[config.mk]
export PLATFORM = asap7
export DESIGN_NAME = regfile_dump
export DESIGN_NICKNAME = d
export VERILOG_FILES = /design/src/rtl/regfile_dump.sv
export SDC_FILE = /design/constraint.sdc
export NUM_CORES = 1
export LEC_CHECK = 0
export BUFFER_PORTS_ARGS = -buffer_cell BUFx2_ASAP7_75t_R
export CAP_MARGIN = 10
export CORE_MARGIN = 2.5
export CORE_UTILIZATION = 52
export CORNER = BC
export DETAILED_ROUTE_END_ITERATION = 12
export GPL_TIMING_DRIVEN = 1
export PLACE_DENSITY = 0.92
export SKIP_LAST_GASP = 1
export SLEW_MARGIN = 0
export SYNTH_ARGS = -nofsm -noshare
export SYNTH_HDL_FRONTEND = slang
export SYNTH_SLANG_ARGS = --single-unit
export TNS_END_PERCENT = 50
[constraint.sdc]
# times in ps, capacitances in fF
create_clock -name clock -period 217 [get_ports clock]
set_input_delay 43.4 -clock clock [delete_from_list [all_inputs] [get_ports clock]]
set_output_delay 43.4 -clock clock [all_outputs]
set_load 2 [all_outputs]
[src/rtl/regfile_dump.sv]
// regfile_dump: walks a programmable range of register-file addresses through
// one read port and streams each captured value with its address over a
// valid/ready interface. READ and SEND alternate, so peak rate is one word
// every two cycles.
module regfile_dump #(
    parameter int unsigned DATA_W = 32,
    parameter int unsigned ADDR_W = 5
) (
    input  logic              clock,
    input  logic              ctrl_reset_n,
    input  logic              start,
    input  logic              abort,
    input  logic [ADDR_W-1:0] first_reg,
    input  logic [ADDR_W-1:0] last_reg,
    output logic [ADDR_W-1:0] ctrl_readReg,
    input  logic [DATA_W-1:0] data_readReg,
    output logic              out_valid,
    input  logic              out_ready,
    output logic [DATA_W-1:0] out_data,
    output logic [ADDR_W-1:0] out_addr,
    output logic              out_last,
    output logic              busy,
    output logic              done
);

    typedef enum logic [1:0] {
        IDLE = 2'd0,
        READ = 2'd1,
        SEND = 2'd2,
        DONE = 2'd3
    } state_t;

    localparam logic [ADDR_W-1:0] ADDR_ONE = {{(ADDR_W-1){1'b0}}, 1'b1};

    state_t            state_q, state_d;
    logic [ADDR_W-1:0] cur_addr_q, cur_addr_d;
    logic [ADDR_W-1:0] end_addr_q, end_addr_d;
    logic [ADDR_W-1:0] out_addr_q, out_addr_d;
    logic [DATA_W-1:0] out_data_q, out_data_d;
    logic              out_last_q, out_last_d;

    // Next-state and datapath capture; abort outranks every other transition
    // once the engine has left IDLE.
    always_comb begin
        state_d    = state_q;
        cur_addr_d = cur_addr_q;
        end_addr_d = end_addr_q;
        out_addr_d = out_addr_q;
        out_data_d = out_data_q;
        out_last_d = out_last_q;
        case (state_q)
            IDLE: begin
                if (start) begin
                    cur_addr_d = first_reg;
                    end_addr_d = last_reg;
                    state_d    = READ;
                end
            end
            READ: begin
                if (abort) begin
                    out_last_d = 1'b0;
                    state_d    = IDLE;
                end else begin
                    out_data_d = data_readReg;
                    out_addr_d = cur_addr_q;
                    out_last_d = (cur_addr_q == end_addr_q);
                    state_d    = SEND;
                end
            end
            SEND: begin
                if (abort) begin
                    out_last_d = 1'b0;
                    state_d    = IDLE;
                end else if (out_ready) begin
                    if (out_last_q) begin
                        out_last_d = 1'b0;
                        state_d    = DONE;
                    end else begin
                        // Natural ADDR_W-bit overflow gives the wrap through the top register.
                        cur_addr_d = cur_addr_q + ADDR_ONE;
                        state_d    = READ;
                    end
                end
            end
            DONE: begin
                state_d = IDLE;
            end
            default: begin
                state_d = IDLE;
            end
        endcase
    end

    // State and datapath registers with asynchronous active-low reset.
    always_ff @(posedge clock or negedge ctrl_reset_n) begin
        if (!ctrl_reset_n) begin
            state_q    <= IDLE;
            cur_addr_q <= '0;
            end_addr_q <= '0;
            out_addr_q <= '0;
            out_data_q <= '0;
            out_last_q <= 1'b0;
        end else begin
            state_q    <= state_d;
            cur_addr_q <= cur_addr_d;
            end_addr_q <= end_addr_d;
            out_addr_q <= out_addr_d;
            out_data_q <= out_data_d;
            out_last_q <= out_last_d;
        end
    end

    // Stream flags decode straight from the state register, so an asynchronous
    // reset drops out_valid without waiting for an edge.
    always_comb begin
        ctrl_readReg = cur_addr_q;
        out_valid    = (state_q == SEND);
        out_data     = out_data_q;
        out_addr     = out_addr_q;
        out_last     = out_last_q;
        busy         = (state_q != IDLE);
        done         = (state_q == DONE);
    end

endmodule

-- After elaboration in Yosys (flattened, before gate mapping)
Index checks and enable logic that the tools add are counted.
- add/sub/neg operators: 1
- equality and inequality tests: 9
- multiplexer cells: 15
- bitwise gates (word level): 1
- reduce and logical (&&, ||, !) cells: 9
- operators by type and width (operator ; number):
    $mux 5 ; 4
    $mux 2 ; 5
    $pmux 5 s2 ; 1
    $pmux 2 s4 ; 1
    $reduce_and 2->1 ; 4
    $ne 2x2->1 const B ; 3
    $reduce_bool 2->1 ; 3
    $add 5x1->5 const B ; 1
    $eq 5x5->1 ; 1
    $reduce_and 5->1 ; 1
    $eq 2x2->1 const B ; 2
    $mux 1 ; 3
    $ne 3x2->1 const B ; 1
    $eq 2x1->1 const B ; 1
    $logic_not 2->1 ; 1
    $ne 2x1->1 const B ; 1
    $pmux 1 s2 ; 1
    $not 1->1 ; 1
- flip-flop bits (word level): 50
- input bits: 47
- output and inout bits: 46
- word-level logic and storage cells: 41

-- Longest topological paths before layout
Gate-level depths: netlist of run 1.
- word-level depth: 5
- depth in mapped cells: 6
- gate-level depth less buffers: 5

-- Worst setup path after synthesis of run 1
OpenSTA, ideal clock, no wires.
- path type: register to register
- start point: register state_q[0]
- end point: register out_addr_q[0], in the netlist out_addr[0]
- setup time: 14.7 ps
- arrival time: 148.7 ps
- data required time: 202.3 ps
- setup slack: 53.7 ps
- stages on the path, launching flop included: 6
- path buffers: 2
- clock period less this slack: 163.3 ps
- path through: DFFASRHQNx1 > INVx2 > AND3x1 > BUFx6f > BUFx3 > OA21x2
- longest elaborated chain between the ends: 2
- ends and longest elaborated chain (element ; RTL line ; RTL):
    from (decl) ; 35 ; state_t state_q, state_d;
    from (signal assigned) ; 104 ; state_q <= state_d;
    $eq 2x1->1 ; 51 ; case (state_q)
    $reduce_and 2->1 (no line) ; n/a ;
    to (signal assigned) ; 107 ; out_addr_q <= out_addr_d;
    to (decl) ; 38 ; logic [ADDR_W-1:0] out_addr_q, out_addr_d;
No other way between the ends.
A chain may end at the register's enable or synchronous reset.

-- Worst setup path after layout of run 1
- start point: register state_q[0]
- end point: output port out_valid
- longest elaborated chain between the ends: 1
- ends and longest elaborated chain (element ; RTL line ; RTL):
    $eq 2x2->1 ; 117 ; out_valid = (state_q == SEND);
    to (decl) ; 17 ; output logic out_valid,
No other way between the ends.

==> summary.md, run 1 <==
| Metric | Value |
|---|---|
| Critical Path AT | approximately 160 ps |
| Crit-path max FO | 14 |
| Fin. max-slew vios | 0 |
| Worst setup margin | 9.67 ps |
| Top-count cell post-synth | DFFASRHQNx1 |
| Power per standard cell area | a little under 30000 nW/um^2 |
| DR WL M3 | 364 um |
| CP required | approximately 170 ps |
| Setup crit end kind | output port |
| First-pass GRT wire length | 1290 um |
| Synth top area share | 52.4% |
| Post-synth top cells | DFFASRHQNx1, INVx1, NOR2x1, AO21x2, AO21x1 |
| Post-Route WL | 837 um |
| Post-Synthesis Cells | 246 |
| CTS tree | built |
| Drt initial violations | 42 |
| M4 WL post-DR | 125 um |
| Die X | 13.3 um |
| Buf/Inv on CP | 3 |
| Worst setup path class | reg2out |
| Post-route DRC violation count | 0 |
| Combinational share of power | roughly 45% |
| Max frequency | 4.82 GHz |
| Setup WS pre-CTS | 35.4 ps |
| CTS root buf | BUFx2 |
| Worst-Skew Late Latency | 40 ps |
| Largest net degree at the start of global routing | between 50 and 60 |
| Core Rows | 30 |
| Net Switching | 0.485 mW |
| #FFs+latches synth | 50 |
| Vias in the first global route | between 2000 and 2500 |
| Gr ovfl total | 0 |
| Placer's final routability congestion estimate | between 0.5 and 0.6 |
| Critical Path Start Type | flop |
| Avg Inst Size Synth | 0.147 um^2 |
| Clk slew on worst S/H paths | 30 ps |
| Setup TNS | 0 ps |
| RSZ-0062 raised after global routing | false |
| Worst slew margin | around half |
| Status | finished, final reports clean |
| Cell taking the most area after synthesis | DFFASRHQNx1 |
| Top delay family on crit path | buffers and inverters |
| Worst Max-Slew Pin Slew | around 160 ps |
| Routed length on M2 | 299 um |
| WL/cell | roughly 1.9 um |
| Register area share after synthesis | 52.4% |
| Max_cap viols | 0 |
| Cell chain of the critical path | BUFx3, NAND2x2, INVx2, BUFx2 |
| Pint | 0.869 mW |
| Overall routing resource usage | between 5 and 6% |
| Num ports | 93 |
| Main synth FF type | DFFASRHQNx1 |
| Netlist cell types | 29 |
| Initial core utilization | 54.0% |
| P_leak | 21.0 nW |
| Antenna-violating nets left | 0 |
| Cts bufs inserted | 5 |
| Detail Placement HPWL | about 700 um |
| Synth Warn # | 1 |
| Initial DRT Pass Iterations | 4 |
| Hold WC Path Type | in2reg |
| Reg power frac | 43.6% |
| Routed vias | 2557 |
| Sw Share | between 30% and 40% |
| Dominant cells by area after synthesis | DFFASRHQNx1, NOR2x1, AO21x2 |
| Worst VDD drop | 5.43 mV |
| Sink Count | 50 |
| Area Growth Syn to Fin | 29.0% |
| Worst hold margin | 9.74 ps |
| CP max-delay cell | DFFASRHQNx1 |
| Tmin final | 207 ps |
| Clock network power share | 11.8% |
| Final setup vio count | 0 |
| Total chip power | 1.35 mW |
| Die area | between 150 and 200 um^2 |
| Final Skew | 3.52 ps |
| CORE AREA | 66.9 um^2 |
| Period Utilization, post-route | 95.5% |
| Max incr delay on CP | just over 50 ps |
| Ant diodes | 0 |
| Clock buffer depth | 2 |
| Die Span Y | about 13 um |
| Fraction of layout cells with a size suffix above 1 | about two fifths |
| H-tree levels | 2 |
| Via/cell ratio | 5.69 |
| I/O Buffers | 92 |
| Post-CTS Hold Buffers | 0 |
| Hold Vio Cnt, Final | 0 |
| Synthesized cell area | 36.2 um^2 |
| Post-layout nets | 436 |
| Post-synth ARST share | 100% |
==> worst paths after layout <==
path                                               from                         to  slack, ps  depth (start not counted)
worst min-delay path                              abort     state_q[1]$_DFFE_PN0P_         10                          2
min in group asynchronous                  ctrl_reset_n    out_data[7]$_DFFE_PN0P_         30                          1
max in group asynchronous                  ctrl_reset_n  end_addr_q[0]$_DFFE_PN0P_        156                          1
worst max register to register   state_q[1]$_DFFE_PN0P_   out_data[24]$_DFFE_PN0P_         37                          4
worst min register to register  out_addr[4]$_DFFE_PN0P_    out_addr[4]$_DFFE_PN0P_         50                          2
worst max-delay path             state_q[0]$_DFFE_PN0P_                  out_valid         10                          4
==> sequential cells by signal, indices dropped and copies added (netlist names) <==
| register | count |
|---|---|
| out_addr | 5 |
| out_data | 32 |
| state_q | 2 |
| end_addr_q | 5 |
| ctrl_readReg | 5 |
| out_last | 1 |
==> area by class of cell <==
type	instances	area [um^2]
fillers	363	20.3
inverters	48	2.14
repair buffers	100	7.81
flip-flops and latches	50	19.0
clock buffers	6	0.539
clock inverters	1	0.0729
tie cells	50	2.19
multi-input cells	134	13.2
well taps	60	1.75
==> metal layers <==
metal / track usage (%) / part of all wire [%]
M7: 0 / 0
M6: 0 / 0
M5: 1.81 / 5.6
M4: 3.51 / 15
M3: 10.4 / 43
M2: 11.6 / 36
==> metrics by stage <==
stage | utilization, % | std cells | instance area (um^2)
after floorplan | - | 295 | 38.3
after global placement | 68.4 | 439 | 45.8
after detailed placement | 68.4 | 439 | 45.8
after CTS | 69.5 | 447 | 46.5
after global routing | 69.7 | 449 | 46.7
final | 69.7 | 449 | 46.7
==> cells in the final DEF (no fill, tap or decap), drive strengths merged <==
cell | synthesis | final
OAI22 | 1 | 1
BUF | 13 | 106
DFFASRHQN | 50 | 50
AO21 | 43 | 43
OR5 | 1 | 1
NOR2 | 42 | 42
OAI21 | 1 | 1
OR3 | 1 | 1
INV | 48 | 49
AND5 | 2 | 2
OA211 | 5 | 5
AO32 | 2 | 2
AND4 | 1 | 1
OA21 | 7 | 7
OR4 | 2 | 2
OA22 | 2 | 2
TIEHI | 1 | 50
AND3 | 4 | 4
XNOR2 | 4 | 4
AND2 | 2 | 2
NAND2 | 12 | 12
AOI21 | 2 | 2
==> kinds of logic after synthesis <==
group	count (synthesis)	share of synthesized area [%]
AO/OA/AOI/OAI	63	17.9
XOR/XNOR	4	1.77
buffers and inverters	61	11.0
flip-flops	50	52.4
other	1	0.121
AND/OR/NAND/NOR	67	16.7
==> repair_timing <==
item                       CTS  global route
resized for setup            0             0
setup buffers                1             2
setup endpoints to repair    1             1
pin swaps                    0             1
==> power by group through the flow <==
stage / logic (mW) / registers, mW / clock network, mW
detailed placement: 0.607 / 0.603 / 0
CTS: 0.612 / 0.591 / 0.162
global route: 0.638 / 0.599 / 0.171
global placement: 0.599 / 0.601 / 0
floorplan: 0.445 / 0.579 / 0
finish: 0.603 / 0.591 / 0.160
Note: power is estimated with default switching activity, not from simulation.
==> run 2, diff against run 1 <==
- HOLD_SLACK_MARGIN: unset -> 12.0
==> summary.md, run 2 (synthesis gave the netlist of run 1 again) <==
| Metric | Value |
|---|---|
| Status | finished, final reports clean |
| R2R Path Start | state_q[1]$_DFFE_PN0P_ |
| Initial DRT Pass Iterations | 4 (unchanged) |
| CP required | 174 ps (about the same) |
| Cts bufs inserted | 5 (unchanged) |
| Clock buffer depth | 2 (unchanged) |
| Max frequency | 4.83 GHz (+0.12%) |
| Post-layout nets | 470 (+7.8%) |
| Tmin final | 207 ps (-0.257 ps) |
| Cell chain of the critical path | BUFx3, NAND2x2, INVx2, BUFx2 |
| Setup TNS | 0 ps (unchanged) |
| Worst setup path class | reg2out |
| H-tree levels | 2 (unchanged) |
| Vias in the first global route | 2495 (+2.3%) |
| Buf/Inv on CP | 3 (unchanged) |
| Min-delay src | data_readReg[26] |
| Final Skew | 3.83 ps (+0.302 ps) |
| Hold WC Path Type | in2reg |
| CP max-delay cell | DFFASRHQNx1 |
| Worst setup margin | 9.93 ps (+0.257 ps) |
| Fraction of layout cells with a size suffix above 1 | 45.9% (+4.7 points) |
| Crit-path max FO | 14 (unchanged) |
| I/O Buffers | 92 (unchanged) |
| Max incr delay on CP | 51 ps (about the same) |
| Core Rows | 30 (unchanged) |
| Resized cells post-CTS | 0 (unchanged) |
| Post-Route WL | 883 um (+5.5%) |
| Die area | 178 um^2 (unchanged) |
| Overall routing resource usage | 5.65% (+0.088 points) |
| WL/cell | 1.83 um (-1.9%) |
| Sink Count | 50 (unchanged) |
| Worst VDD drop | 5.74 mV (+5.6%) |
| Antenna-violating nets left | 0 (unchanged) |
| Worst slew margin | 48.7% (-2.8 points) |
| Die X | 13.3 um (unchanged) |
| Clk slew on worst S/H paths | 32 ps (+3 ps) |
| Worst hold margin | 14.5 ps (+4.80 ps) |
| RSZ-0062 raised after global routing | false |
| CTS root buf | BUFx2 |
| Top delay family on crit path | buffers and inverters |
| Detail Placement HPWL | 694 um (unchanged) |
| Post-route DRC violation count | 0 (unchanged) |
| Leading cell type in the layout, fill and taps excluded | BUFx2 |
| Critical Path AT | 164 ps (about the same) |
| Placer's final routability congestion estimate | 0.532 (unchanged) |
| Worst-Skew Late Latency | 41 ps (about the same) |
| P_leak | 22.5 nW (+7.0%) |
| Largest net degree at the start of global routing | 51 (unchanged) |
| CORE AREA | 66.9 um^2 (unchanged) |
| Ant diodes | 0 (unchanged) |
| Worst Max-Slew Pin Slew | 164 ps (+8.80 ps) |
| Gr ovfl total | 0 (unchanged) |
| Die Span Y | 13.3 um (unchanged) |
| Setup WS pre-CTS | 35.4 ps (unchanged) |
| Critical Path Start Type | flop |
| Area Growth Syn to Fin | 35.9% |
| Max reg flops | 32 (unchanged) |
| Period Utilization, post-route | 95.4% (-0.12 points) |
| Crit path launch | state_q[0]$_DFFE_PN0P_ |
| Setup crit end kind | output port |
| First-pass GRT wire length | 1310 um (+1.7%) |
| Num ports | 93 (unchanged) |
| Drt initial violations | 67 (+60%) |
| Max_cap viols | 0 (unchanged) |
| Routed vias | 2725 (+6.6%) |
| Commonest non-fill, non-tap cells in the layout | BUFx2, DFFASRHQNx1, TIEHIx1 |
| Via/cell ratio | 5.64 (-0.93%) |
| Hold Vio Cnt, Final | 0 (unchanged) |
| CTS tree | built |
| Power per standard cell area | 27900 nW/um^2 (-3.8%) |
| Fin. max-slew vios | 0 (unchanged) |
| Initial core utilization | 54.0% (unchanged) |
| Final setup vio count | 0 (unchanged) |
-- run 2: area by class of cell --
| class | instances | area [um^2] |
|---|---|---|
| timing repair buffer | 134 | 10.3 |
| sequential | 50 | 19.0 |
| clock inverter | 1 | 0.0729 |
| fill | 341 | 17.8 |
| tie | 50 | 2.19 |
| multi-input combinational | 134 | 13.2 |
| tap | 60 | 1.75 |
| clock buffer | 6 | 0.539 |
| inverter | 48 | 2.14 |
-- run 2: path summary, 6_finish.rpt --
kind	end	slack, ps	cells past startpoint
setup / recovery	out_valid	10	4
hold / removal	out_data[26]$_DFFE_PN0P_	15	2
setup reg to reg	out_data[19]$_DFFE_PN0P_	38	4
hold reg to reg	out_addr[4]$_DFFE_PN0P_	50	2
max in group asynchronous	ctrl_readReg[1]$_DFFE_PN0P_	152	1
min in group asynchronous	out_data[0]$_DFFE_PN0P_	27	1
-- run 2: worst reg2reg max path, stage by stage (launching register included) --
cell and delay [ps]:
DFFASRHQNx1 50, BUFx3 22, AND3x2 42, BUFx6f 28
AO21x2 26
-- run 2: repair_timing --
item | CTS | global route
pin swaps | 0 | 1
setup buffers | 1 | 2
gates cloned | 0 | 0
endpoints found under the hold margin | 9 | 25
setup endpoints to repair | 1 | 1
hold buffers | 9 | 25
-- run 2: power by group --
| part | switching [mW] | internal, mW | leakage [nW] |
|---|---|---|---|
| Sequential | 0.106 | 0.486 | 5.77 |
| Clock | 0.106 | 0.0550 | 0.419 |
| Combinational | 0.281 | 0.339 | 16.3 |
| Total | 0.492 | 0.880 | 22.5 |
-- run 2: stage by stage --
stage,utilization [%],instance area (um^2),power [mW],instances
floorplan,-,38.3,1.02,295
global placement,68.4,45.8,1.20,439
detailed placement,68.4,45.8,1.21,439
CTS,70.4,47.1,1.37,456
global route,73.4,49.1,1.42,483
finish,73.4,49.1,1.37,483
-- run 2: layer usage --
metal	wire [um]	up-vias	share of wire, %	global-route usage (%)
M1	-	1073	-	-
M2	298	1409	34	11.7
M3	412	199	47	10.6
M4	128	44	14	3.62
M5	44	0	5.0	1.81
M6	0	0	0	0
M7	0	-	0	0
==> run 3, diff against run 2 <==
- clock period: 217 -> 200 ps (I/O delays scaled with it)
==> summary.md, run 3 (synthesis gave the netlist of run 1 again) <==
| Metric | Value |
|---|---|
| Placer's final routability congestion estimate | 0.538 (+1.1%) |
| Final setup vio count | 0 (unchanged) |
| Routed vias | 2839 (+4.2%) |
| Fin. max-slew vios | 0 (unchanged) |
| Sink Count | 50 (unchanged) |
| Initial DRT Pass Iterations | 3 (-1) |
| Critical Path Start Type | flop |
| Die area | 178 um^2 (unchanged) |
| M2 Resource Use GR | 12.5% (+0.77 points) |
| Max_cap viols | 0 (unchanged) |
| R2R Path Start | state_q[1]$_DFFE_PN0P_ |
| Clk slew on worst S/H paths | 33 ps (about the same) |
| Max frequency | 5.11 GHz |
| P_leak | 22.9 nW (+2.0%) |
| CORE AREA | 66.9 um^2 (unchanged) |
| Drt initial violations | 65 (-3.0%) |
| Vias in the first global route | 2712 (+8.7%) |
| Period Utilization, post-route | around 98% |
| Worst VDD drop | 5.82 mV (+1.4%) |
| WL/cell | 1.85 um (+1.0%) |
| Num ports | 93 (unchanged) |
| Reg2Reg Depth | 5 (+1) |
| Area Growth Syn to Fin | 38.1% |
| Post-route DRC violation count | 0 (unchanged) |
| Placed cell areas | 45.7 um^2 (-0.25%) |
| Setup crit end kind | output port |
| Fillers | 308 (-9.7%) |
| Post-Route WL | 918 um (+4.0%) |
| Ant diodes | 0 (unchanged) |
| Hold Vio Cnt, Final | 0 (unchanged) |
| Commonest non-fill, non-tap cells in the layout | BUFx2, DFFASRHQNx1, TIEHIx1 |
| Power per standard cell area | 30000 nW/um^2 (+7.6%) |
| Max incr delay on CP | 52 ps (+2 ps) |
| CP max-delay cell | DFFASRHQNx1 |
| Critical Path AT | 156 ps (-8 ps) |
| Detail Placement HPWL | 701 um (+1.1%) |
| Largest net degree at the start of global routing | 41 (-20%) |
| Most Frequent Cell on Critical Path | BUFx3 |
| CTS root buf | BUFx2 |
| Setup TNS | 0 ps (unchanged) |
| Overall routing resource usage | 6.14% (+0.49 points) |
| Top delay family on crit path | flip-flops |
| Status | finished, final reports clean |
| Final Skew | 4.07 ps (+0.249 ps) |
| Post-layout nets | 483 (+2.8%) |
| Cell chain of the critical path | BUFx3, BUFx3, NAND2x1, BUFx2 |
| Initial core utilization | 54.0% (unchanged) |
| R2r endpoint | out_data[21]$_DFFE_PN0P_ |
| GR Util M3 | 11.9% (+1.3 points) |
| First-pass GRT wire length | 1420 um (+8.9%) |
| Gr ovfl total | 0 (unchanged) |
| Core Rows | 30 (unchanged) |
| CTS tree | built |
| Cts bufs inserted | 5 (unchanged) |
| Worst setup path class | reg2out |
| I/O Buffers | 92 (unchanged) |
| Grt M4 use | 3.68% (+0.067 points) |
| Clock buffer depth | 2 (unchanged) |
| Flop-to-flop setup slack | 9 ps (-29 ps) |
| Buf/Inv on CP | 3 (unchanged) |
| Crit path launch | state_q[1]$_DFFE_PN0P_ |
| Die X | 13.3 um (unchanged) |
| Die Span Y | 13.3 um (unchanged) |
| Post-route design area | 49.9 um^2 (+1.6%) |
| RSZ-0062 raised after global routing | false |
| Antenna-violating nets left | 0 (unchanged) |
| Min-delay src | abort |
| Tmin final | 196 ps |
| Via/cell ratio | 5.71 (+1.2%) |
| Worst slew margin | 71.2% (+23 points) |
| Crit-path max FO | 5 (-9) |
| H-tree levels | 2 (unchanged) |
| Worst Max-Slew Pin Slew | 92.2 ps (-72.1 ps) |
| Fraction of layout cells with a size suffix above 1 | 47.6% (+1.7 points) |
| Hold WC Path Type | in2reg |
| Busiest grt layer | M2 |
| Leading cell type in the layout, fill and taps excluded | BUFx2 |
| Worst-Skew Late Latency | 41 ps (about the same) |
| CP required | 160 ps (-14 ps) |
| Worst hold endpoint | state_q[1]$_DFFE_PN0P_ |
| Hold Path Depth | 3 (+1) |
| Max reg flops | 32 (unchanged) |
[run 3: cell count changes in the layout (fill, tap and decap cells not counted), sizes merged]
cell,previous run,this run
BUF,140,153
INV,49,50
[run 3: what timing repair did]
| action | 4_1_cts | 5_1_grt |
|---|---|---|
| pin swaps | 1 | 0 |
| setup buffers | 4 | 3 |
| setup endpoints to repair | 3 | 1 |
| endpoints found under the hold margin | 67 | 0 |
| hold buffers | 41 | 0 |
| resized for setup | 0 | 2 |
[run 3: layer usage]
metal	part of all wire [%]	vias up	wire, um
M7	0	-	0
M6	0	0	0
M5	5.3	0	49
M4	15	43	140
M3	46	215	424
M2	33	1481	303
M1	-	1100	-
[run 3: tightest hold or removal path, cell delays in order]
cell and delay [ps]:
BUFx2 10, BUFx2 16, AOI21x1 7
[run 3: power by group]
part           leakage (nW)  internal [mW]  switching [mW]  total, mW
registers              5.77          0.527           0.112      0.638
logic                  16.8          0.376           0.316      0.692
clock network         0.375         0.0471           0.122      0.169
[run 3: per-stage QoR]
step / power (mW) / util [%] / setup slack, ps / cells / hold slack (ps)
2_1_floorplan: 1.11 / - / 36.7 / 295 / 23.1
3_3_place_gp: 1.30 / 68.2 / 28.3 / 441 / 49.1
3_5_place_dp: 1.31 / 68.2 / 26.3 / 441 / 49.1
4_1_cts: 1.50 / 74.1 / 1.93 / 494 / 14.4
5_1_grt: 1.56 / 74.6 / 0.213 / 497 / 14.2
6_report: 1.50 / 74.6 / 4.39 / 497 / 15.8
[run 3: how the worst max path moves through the flow]
| stage | to | cells after the start |
|---|---|---|
| CTS | out_valid | 4 |
| finish | busy | 4 |
| detailed placement | out_data[19]$_DFFE_PN0P_ | 5 |
| floorplan | out_addr[0]$_DFFE_PN0P_ | 5 |
| global placement | out_data[25]$_DFFE_PN0P_ | 5 |
| global route | busy | 4 |
[run 3: area by class of cell]
type	instances	area [um^2]	area share, %
multi-input cells	134	13.2	26.4
flip-flops and latches	50	19.0	38.0
tie cells	50	2.19	4.38
clock inverters	2	0.160	0.321
repair buffers	147	11.1	22.2
clock buffers	6	0.437	0.876
inverters	48	2.14	4.29
well taps	60	1.75	3.50
